## src/rtl/pc_sequencer.sv

```systemverilog
// ============================================================================
// Module      : pc_sequencer
// Description : Program counter, branch resolution, NZCV flags and HLT/resume
//               control for the ARMv8 core fetch path.
// Revision    : 1.0 - initial release
// ============================================================================
`default_nettype none

module pc_sequencer #(
  parameter int                 ADDR_W     = 64,
  parameter logic [ADDR_W-1:0]  RESET_PC   = '0,
  parameter int                 INST_BYTES = 4
) (
  input  logic              clk,
  input  logic              reset,
  input  logic [31:0]       instruction,
  input  logic              stall,
  input  logic              uncond_branch,
  input  logic              zero_branch,
  input  logic              flag_branch,
  input  logic [63:0]       reg_value,
  input  logic              flag_write,
  input  logic [3:0]        flags_in,
  input  logic              resume,
  output logic [ADDR_W-1:0] pc,
  output logic [3:0]        flags,
  output logic              halted,
  output logic              branch_taken
);

  // Offsets are built at least 28 bits wide so narrow PCs still see a full
  // sign extension before truncation to ADDR_W.
  localparam int c_EXT_W = (ADDR_W > 28) ? ADDR_W : 28;

  typedef enum logic [0:0] {
    ST_RUN    = 1'b0,
    ST_HALTED = 1'b1
  } state_t;

  state_t              r_state;
  state_t              w_state_nxt;
  logic [ADDR_W-1:0]   r_pc;
  logic [ADDR_W-1:0]   w_pc_nxt;
  logic [3:0]          r_flags;
  logic [3:0]          w_flags_nxt;
  logic                r_branch_taken;
  logic                w_branch_taken_nxt;

  logic                w_hlt;
  logic [c_EXT_W-1:0]  w_off26;
  logic [c_EXT_W-1:0]  w_off19;
  logic [ADDR_W-1:0]   w_pc_seq;
  logic [ADDR_W-1:0]   w_target;
  logic                w_cond_base;
  logic                w_cond_ok;
  logic                w_taken;
  logic                w_n, w_z, w_c, w_v;

  assign w_hlt    = (instruction[31:21] == 11'b11010100010) &&
                    (instruction[4:0] == 5'b00000);
  assign w_off26  = {{(c_EXT_W-26){instruction[25]}}, instruction[25:0]} << 2;
  assign w_off19  = {{(c_EXT_W-19){instruction[23]}}, instruction[23:5]} << 2;
  assign w_pc_seq = r_pc + ADDR_W'(INST_BYTES);
  assign w_target = r_pc + (uncond_branch ? w_off26[ADDR_W-1:0]
                                          : w_off19[ADDR_W-1:0]);

  assign {w_n, w_z, w_c, w_v} = r_flags;

  // Odd condition codes invert their even partner, except NV which is taken.
  always_comb begin
    w_cond_base = 1'b1;
    case (instruction[3:1])
      3'b000:  w_cond_base = w_z;
      3'b001:  w_cond_base = w_c;
      3'b010:  w_cond_base = w_n;
      3'b011:  w_cond_base = w_v;
      3'b100:  w_cond_base = w_c & ~w_z;
      3'b101:  w_cond_base = (w_n == w_v);
      3'b110:  w_cond_base = ~w_z & (w_n == w_v);
      default: w_cond_base = 1'b1;
    endcase
  end

  assign w_cond_ok = (instruction[0] && (instruction[3:1] != 3'b111))
                     ? ~w_cond_base : w_cond_base;

  always_comb begin
    w_taken = 1'b0;
    if (uncond_branch) begin
      w_taken = 1'b1;
    end else if (zero_branch) begin
      w_taken = instruction[24] ? (reg_value != 64'd0) : (reg_value == 64'd0);
    end else if (flag_branch) begin
      w_taken = w_cond_ok;
    end
  end

  always_comb begin
    w_state_nxt        = r_state;
    w_pc_nxt           = r_pc;
    w_flags_nxt        = r_flags;
    w_branch_taken_nxt = 1'b0;
    case (r_state)
      ST_RUN: begin
        if (!stall) begin
          if (flag_write) begin
            w_flags_nxt = flags_in;
          end
          if (w_hlt) begin
            w_state_nxt = ST_HALTED;
          end else begin
            w_pc_nxt           = w_taken ? w_target : w_pc_seq;
            w_branch_taken_nxt = w_taken;
          end
        end
      end
      ST_HALTED: begin
        if (resume) begin
          w_state_nxt = ST_RUN;
          w_pc_nxt    = w_pc_seq;
        end
      end
      default: w_state_nxt = ST_RUN;
    endcase
  end

  always_ff @(posedge clk or posedge reset) begin
    if (reset) begin
      r_state        <= ST_RUN;
      r_pc           <= RESET_PC;
      r_flags        <= 4'b0000;
      r_branch_taken <= 1'b0;
    end else begin
      r_state        <= w_state_nxt;
      r_pc           <= w_pc_nxt;
      r_flags        <= w_flags_nxt;
      r_branch_taken <= w_branch_taken_nxt;
    end
  end

  assign pc           = r_pc;
  assign flags        = r_flags;
  assign halted       = (r_state == ST_HALTED);
  assign branch_taken = r_branch_taken;

endmodule

`default_nettype wire

```

## config.mk

```make
export PLATFORM = ihp-sg13g2
export DESIGN_NAME = pc_sequencer
export DESIGN_NICKNAME = d
export VERILOG_FILES = /design/src/rtl/pc_sequencer.sv
export SDC_FILE = /design/constraint.sdc
export NUM_CORES = 1
export LEC_CHECK = 0
export BUFFER_PORTS_ARGS = -buffer_cell sg13g2_buf_2
export CAP_MARGIN = 20
export CORE_MARGIN = 25
export CORE_UTILIZATION = 40
export DETAILED_ROUTE_END_ITERATION = 8
export PLACE_DENSITY = 0.59
export REMOVE_ABC_BUFFERS = 1
export SLEW_MARGIN = 0
export SYNTH_ARGS = -nofsm -noshare
export SYNTH_HDL_FRONTEND = slang
export SYNTH_SLANG_ARGS = --single-unit
```

## constraint.sdc

```tcl
create_clock -name clk -period 2.4 [get_ports clk]
set_clock_uncertainty 0.15 [all_clocks]
set_input_delay 0.12 -clock clk [delete_from_list [all_inputs] [get_ports clk]]
set_output_delay 0.12 -clock clk [all_outputs]
set_load 0.02 [all_outputs]
```

==> out/summary.md, run 1 <==
The run finished, with violations left. The checks that failed: max-fanout violations. The clock passes through at most 2 buffers.

The area fraction in compound gates after synthesis works out to 0.179. The total routed wirelength was 47400 microns; the via count of the first global-routing pass was 10200. OpenSTA, run right after detailed placement, puts the worst setup slack at -281 ps. After clock tree synthesis, the clock-pin slew on the worst setup and hold paths is 30 ps. After detailed routing, the Metal4 layer carries 2380 microns of wire. The mux cell area share after synthesis is 0.0489, and the final core utilization is 0.516. Routability-driven placement finished with a final weighted congestion of 0.616.

The tools report the total count of max-transition violations in the final report as 0. Setup slack on the worst reg-to-reg path comes out at 100 ps. Number of buffer cells added on primary ports: 175.

The critical path goes through buf_2, buf_8, buf_2, mux2_2, xnor2_1, nor3_1, buf_1, nand2_1, or3_1, a21o_1, a21o_1, buf_1, a22oi_1, a22oi_1, nand2b_1, a221oi_1. Based on the critical path, the design can be clocked at up to 435 MHz. The starting DRC count in detailed routing was 762; the chip height was 243 microns. Setup violations remaining at the end of the flow were counted as 0. The path with the worst hold slack has its endpoint at pc[2].

For this design the ratio of total power to cell area is 403 nW/um^2. The tools report the startpoint of the most critical register-to-register path as pc[36]. Buffers inserted during clock tree synthesis total 17.

The first global-routing pass estimated 71500 microns of wire. The later pin in the worst-skew pair is clocked with a latency of 310 ps. After synthesis the cells add up to 14800 sq um.

For the yosys synthesis warning count, the log shows 1. Of all nets on the critical path, the largest fanout is 8. The XOR/XNOR share of the synthesized area was 0.0841; the required arrival time at the worst endpoint was 2410 ps.

Total die area: 58900 sq um. For the number of max-cap violations, the log shows 0. For the final-report hold violation count, the log shows 0. After synthesis, the cell types taking the most area are sg13g2_dfrbpq_1 22%, sg13g2_xnor2_1 6.4%, sg13g2_o21ai_1 5.4%. The finished layout holds 1599 standard cells, fillers aside. The worst setup path is of the primary input to register kind. For the remaining global-route overflow, the log shows 0. The tools report the kind of end point of the critical path as a register. Data on the critical path arrives at its endpoint at 2310 ps. Entering global routing, the biggest net connects 17 pins.

The final critical delay including setup and external delays is 2300 ps, and the global router's overall resource usage is 0.106. The post-synthesis share of cell area spent on and, or, nand and nor gates is 0.372, and the share of final-layout standard cells stronger than drive strength 1 is 0.168. The post-layout net count is 1697. The tools report the cell at the root of the clock tree as sg13g2_buf_8. The logs give 1223 for the synthesized instance count and 1553 for the number of cells in the design after placement. The tools report the type of element launching the critical path as a primary input.

For the effective utilization at floorplan, the log shows 0.409. The top cell types in the final layout, fill and taps aside, are 241 x sg13g2_buf_1, 219 x sg13g2_buf_2, 105 x sg13g2_nor2_1. After detailed routing, the average wire length per cell comes to 29.7 microns. Measured along the x axis, the die boundary spans 243 microns. The tools report the end of the worst register-to-register path as pc[56]. Setup repair after global routing could not meet its margin everywhere. Family with the most delay on the worst path: compound AO/OA/AOI/OAI gates.

The fraction of the cycle the final worst path needs was 0.958. Compared with the post-synthesis result, the final layout area differs by 26.2%. TritonCTS built the clock tree. The tree built by TritonCTS fans out to 68 sinks. The sum of routed wire segments on Metal2 came out at 22100 microns. Dominant combinational cell family by area after synthesis: simple AND/OR/NAND/NOR gates. The worst register-to-register path has a depth of 11. Counting distinct cell types in the post-synthesis netlist gives 35. After synthesis, the mean cell area works out to 12.1 sq um. The path class of the tightest hold or removal check is primary input to register.

The core region is 36300 sq um. The synthesized design spends more area on one cell type than any other, namely sg13g2_dfrbpq_1. For this floorplan the total number of well-tap instances is 0. The Metal3 wire length came out at 22900 microns. Master of the slowest instance on the critical path: sg13g2_mux2_2. The wire-length estimate of the detail-placed layout is 39100 microns. 178 I/O pins were placed.

The number of vias per cell after detailed routing is 6.44. The run gives 0 as the initial antenna violation count. The H-tree was split into 4 levels. The worst slew margin relative to its limit came out at 0.846. The run gives 50 as the site row count.

The tools report the sequential cell area fraction in the yosys report as 0.224. The detailed-router iteration count before antenna repair is 6, and the buffering stage count on the worst path with inverters included is 5. For the detailed-route DRC error count, the log shows 0. The highest ir drop seen on vdd was 11.5 mV. Vias after detailed routing: 10300.

The slew at the pin closest to its max-slew limit was 385 ps. Post-synthesis register bit count: 68. The filler cells instantiated in the layout total 2279. The biggest cell delay along the critical path was 230 ps.

The max-fanout violation count is 1. The repair_antennas step left the layout with diodes totalling 0. The setup slack after layout was 100 ps. The most common cell after layout, fill and taps aside was sg13g2_buf_1. Counting instances, the worst hold path has a depth of 5. Among all flip-flop cells after synthesis, the most frequent one is sg13g2_dfrbpq_1.

The static power due to leakage was 1180 nW. For the final routed database, the setup TNS stands at 0 ps. The launch point of the worst hold path was instruction[0]. The overall power of the completed layout is 7.55 mW. The count of nets left with antenna violations once routing finished came out at 0. The proportion of netlist area held by the largest area contributor is 0.224.
## repair_timing
action,4_1_cts,5_1_grt
hold endpoints to repair,5,0
setup endpoints to repair,0,37
resized for setup,0,21
setup buffers,0,7
hold buffers,10,0
## metal layers
| metal | track usage | part of all wire | up-vias |
|---|---|---|---|
| Metal1 | - | - | 5119 |
| Metal3 | 0.182 | 0.48 | 391 |
| Metal2 | 0.246 | 0.47 | 4784 |
| Metal5 | 0.000237 | 0.0012 | - |
| Metal4 | 0.00156 | 0.050 | 6 |
## power by group
group / internal, mW / total (mW) / switching [mW]
Clock: 1.01 / 1.49 / 0.479
Sequential: 2.11 / 2.55 / 0.441
Combinational: 1.50 / 3.51 / 2.01
## tightest hold or removal path, stage by stage
cell and delay [ps]:
sg13g2_buf_2 70, sg13g2_mux2_1 100, sg13g2_buf_1 70, sg13g2_o21ai_1 60, sg13g2_xnor2_1 70
## final cells by class
| class | instances | area, sq um | share of cell area |
|---|---|---|---|
| Clock buffer | 17 | 749 | 0.0400 |
| Tie cell | 2 | 14.5 | 0.000775 |
| Sequential cell | 68 | 3330 | 0.178 |
| Timing Repair Buffer | 479 | 4070 | 0.217 |
| Inverter | 52 | 283 | 0.0151 |
| Multi-Input combinational cell | 969 | 10200 | 0.546 |
| Clock inverter | 12 | 65.3 | 0.00349 |
## registers in the layout (all words and copies together), names as in the netlist
| signal | cells |
|---|---|
| halted | 1 |
| flags | 4 |
| branch_taken | 1 |
| pc | 62 |
## how the worst max path moves through the flow
| stage | startpoint | to | depth (start not counted) |
|---|---|---|---|
| floorplan | reg_value[40] | pc[62] | 13 |
| global placement | uncond_branch | pc[50] | 15 |
| detailed placement | uncond_branch | pc[56] | 15 |
| CTS | uncond_branch | pc[54] | 17 |
| global route | pc[2] | pc[37] | 14 |
| finish | uncond_branch | pc[62] | 16 |
## cells by family after synthesis
family                    count (synthesis)
and+or+nand+nor                         589
AOI/OAI and AO/OA                       254
buffers and inverters                   185
xor gates and xnor gates                 86
DFF                                      68
muxes                                    40
other                                     1
## per-stage QoR
step / hold WS (ps) / cell area [sq um]
finish: 88.8 / 18700
global route: 86.1 / 18700
CTS: 75.8 / 18600
detailed placement: 120 / 17600
global placement: 115 / 17600
floorplan: 43.8 / 13800
## Yosys cell counts (14+ instances only)
cell,instances
sg13g2_buf_1,111
sg13g2_nor2_1,109
sg13g2_nand2_1,98
sg13g2_o21ai_1,89
sg13g2_a21oi_1,72
sg13g2_dfrbpq_1,68
sg13g2_xnor2_1,65
sg13g2_nor4_1,55
sg13g2_inv_1,52
sg13g2_nand3_1,52
sg13g2_and2_1,46
sg13g2_nor3_1,44
sg13g2_mux2_1,40
sg13g2_a221oi_1,35
sg13g2_nand4_1,33
sg13g2_a22oi_1,30
sg13g2_or2_1,29
sg13g2_a21o_1,25
sg13g2_xor2_1,21
sg13g2_and3_1,20
sg13g2_nand2b_1,20
sg13g2_or4_1,19
sg13g2_or3_1,18
sg13g2_nor2b_1,16
sg13g2_buf_2,15
sg13g2_nand3b_1,14
(Power assumes the default switching activity.)
==> run 2: changes to the inputs <==
--- a/config.mk
+++ b/config.mk
@@ -10,5 +10,5 @@
 export CORE_MARGIN = 25
-export CORE_UTILIZATION = 40
+export CORE_UTILIZATION = 30
 export DETAILED_ROUTE_END_ITERATION = 8
-export PLACE_DENSITY = 0.59
+export PLACE_DENSITY = 0.46
 export REMOVE_ABC_BUFFERS = 1
--- a/constraint.sdc
+++ b/constraint.sdc
@@ -4,2 +4,2 @@
 set_output_delay 0.12 -clock clk [all_outputs]
-set_load 0.02 [all_outputs]
+set_load 0.05 [all_outputs]
==> run 2 against run 1 <==
Effect of this change: the flow still finishes with violations (max-fanout violations); largest power group unchanged; critical path depth decreased by 2; wire length is 7.9% higher; worst hold slack lost 1.2 ps; sequential share of layout area down 0.37 points; non-clock buffer count grew 45; sequential power about the same; flip-flop and latch count did not move; first-iteration DRC count increased by 1.3%; combinational power is 17% higher.
==> out/summary.md, run 2 (synthesized netlist as in run 1, its figures left out) <==
The run finished, with violations left. The checks that failed: max-fanout violations. The total count of max-transition violations in the final report came out at 0 (unchanged).

The library cells used most frequently in the layout, excluding fill and tap cells, are 284 x sg13g2_buf_1, 209 x sg13g2_buf_2, 106 x sg13g2_nor2_1. The post-detailed-route wirelength per cell works out to 31.1 microns (+4.9%). The critical path data arrival time is 2370 ps (+60 ps). The most common cell after layout, fill and taps aside was sg13g2_buf_1. The classification of the worst-slack hold path was primary input to async pin. Relative to the synthesized area, the layout overhead comes to 29.2%. The timing-limited maximum frequency was 427 MHz (-1.9%); the remaining global-route overflow was 0 (unchanged). The tools report the number of buffers between clock root and the deepest sink as 2 (unchanged). The die span in x was 272 microns (+12%); the post-layout net count was 1742 (+2.7%). The global router's overall resource usage is 0.0907 (-0.0151). The CTS clock-pin slew for the worst setup and hold paths came out at 30 ps (about the same). The final-report hold violation count was 0 (unchanged). The run gives 2430 ps (+20 ps) as the required arrival time at the worst endpoint. Setup repair after global routing could not meet its margin everywhere. The run gives 0 (unchanged) as the number of max-cap violations. The max-fanout violation count is 1 (unchanged), and the final instance count without filler cells is 1644 (+2.8%). The weighted congestion reported at the end of routability-driven placement was 0.620 (+0.63%); the number of vias per cell after detailed routing was 6.29 (-2.3%). The final antenna-violating net count was 0 (unchanged). The via count of the first global-routing pass is 10500 (+2.4%), and the overall power of the completed layout is 8.13 mW (+7.7%). The number of buffer cells added on primary ports works out to 175 (unchanged).

The vias after detailed routing was 10300 (+0.44%); the well-tap cell count was 0 (unchanged). The worst setup path is launched from a register. The run gives 17 (unchanged) as the number of buffers created by CTS. The number of primary I/O pins is 178 (unchanged), and the post-detailed-placement half-perimeter wirelength is 42900 microns (+9.8%). The tools report the largest net degree at the start of global routing as 17 (unchanged).

The worst slack at placement was -120 ps (+161 ps); the starting DRC count in detailed routing was 772 (+1.3%). The sum of routed wire segments on Metal2 is 24900 microns (+13%). The biggest cell delay along the critical path was 210 ps (-20 ps).

The tools report the detailed-route DRC error count as 0 (unchanged). STA classifies the critical path endpoint as a register. H-tree depth: 4 (unchanged).

The power density over the cells is 424 nW/um^2 (+5.2%), and the routed length on Metal4 is 1910 microns (-20%). The highest net fanout along the worst path came out at 7 (-1). The detailed-router iteration count before antenna repair was 5 (-1).

The worst slew margin relative to its limit is 0.874 (+0.0276). The run gives 48600 sq um (+34%) as the placeable core region. The static power due to leakage was 1910 nW (+63%).

The initial antenna violation count is 0 (unchanged), and the final critical delay including setup and external delays is 2340 ps (+44.4 ps). The total routed wirelength is 51200 microns (+7.9%). The Metal3 wire length is 24300 microns (+6.4%).

The depth of the worst register-to-register path was 14 (+3). The slew at the pin closest to its max-slew limit is 316 ps (-69.3 ps). The tools report the clock latency at the later pin of the worst-skew pair as 310 ps (about the same). The highest layer used for signal routing was Metal5. TritonCTS built the clock tree.

The signal on the critical path passes through buf_8, a221oi_1, o21ai_1, a21o_1, a221oi_1, nand3b_1, buf_4, a221oi_1, buf_2, or2_1, buf_1, a21oi_1, mux2_1, a221oi_1. The tools report the slack of the worst reg-to-reg path as 60 ps (-40 ps). The share of final-layout standard cells stronger than drive strength 1 is 0.164 (-0.00337).

The effective utilization at floorplan was 0.305 (-0.104); the number of cells in the design after placement was 1595 (+2.7%). The footprint of the multi-input gates was 10200 sq um (-0.18%). The tree is rooted in a sg13g2_buf_8. For this design, the slowest cell found on the critical path is sg13g2_a221oi_1. The run gives 3271 (+44%) as the layout filler cell count. The number of sinks driven by the clock tree was 68 (unchanged); the setup slack after layout was 55.7 ps (-44.4 ps).

The total die area was 74200 sq um (+26%). The critical path is of the register to register type. The tools report the final antenna diode count as 0 (unchanged). The fraction of the cycle the final worst path needs was 0.977 (+0.0185); the wire length of the first global-routing pass was 75600 microns (+5.7%). The logs give 0 (unchanged) for the count of final setup violators and 58 (+16%) for the site row count.

The chip height is 272 microns (+12%), and the highest ir drop seen on vdd is 10.4 mV (-9.1%). The footprint of the flip-flops and latches is 3340 sq um (+0.27%). By instance count, the cell type seen most on the critical path is sg13g2_a221oi_1. The flip-flop count of the largest register, all copies and words added was 62 (unchanged).
run 2: changes by cell type in the layout (fill, tap and decap cells not counted), moves of 3 or more:
cell | previous run | this run
sg13g2_dfrbpq_1 | 67 | 62
sg13g2_buf_4 | 5 | 10
sg13g2_buf_1 | 241 | 284
sg13g2_a21oi_2 | 6 | 3
sg13g2_a21oi_1 | 69 | 72
sg13g2_dfrbpq_2 | 1 | 6
sg13g2_buf_8 | 5 | 12
sg13g2_buf_2 | 219 | 209
run 2: what timing repair did:
item / 4_1_cts / 5_1_grt
gates resized for setup: 0 / 18
hold buffers: 10 / 0
endpoints found under the hold margin: 5 / 0
endpoints found under the setup margin: 0 / 36
setup buffers: 0 / 10
run 2: report_power, final:
| part | switching [mW] | internal (mW) |
|---|---|---|
| Clock | 0.468 | 1.01 |
| Combinational | 2.51 | 1.58 |
| Sequential | 0.447 | 2.11 |
run 2: path summary, 6_finish.rpt:
path                                     start     end
worst min-delay path                     reset  pc[14]
min in group clk                instruction[0]   pc[2]
max in group asynchronous                reset   pc[5]
worst max register to register           pc[2]  pc[37]
worst min register to register           pc[3]   pc[3]
worst max-delay path                     pc[2]  pc[37]
run 2: layout make-up:
| type | instances | area share |
|---|---|---|
| Multi-Input combinational cell | 969 | 0.532 |
| Timing Repair Buffer | 524 | 0.236 |
| Sequential cell | 68 | 0.174 |
| Clock buffer | 17 | 0.0391 |
| Inverter | 52 | 0.0148 |
| Clock inverter | 12 | 0.00341 |
| Tie cell | 2 | 0.000757 |
run 2: routing by layer:
metal | vias to the layer above | GRT usage
Metal2 | 4814 | 0.215
Metal4 | 2 | 0
Metal1 | 5212 | -
Metal5 | - | 0
Metal3 | 317 | 0.153
run 2: through the flow:
stage | TNS, ps | hold slack (ps) | cell area (sq um) | utilization
detailed placement | -1790 | 116 | 18000 | 0.371
global route | -137 | 90.7 | 19200 | 0.394
CTS | 0 | 57.2 | 19000 | 0.391
floorplan | -24040 | 43.8 | 13800 | -
finish | 0 | 87.6 | 19200 | 0.394
global placement | -752 | 120 | 18000 | 0.371
run 2: critical path: cells and delay by family (launching register included):
family                 cells  cell delay [ps]
AO/OA/AOI/OAI              7             1040
multiplexers               1              170
AND/OR/NAND/NOR            2              260
buffers and inverters      4              390
flip-flops                 1              190
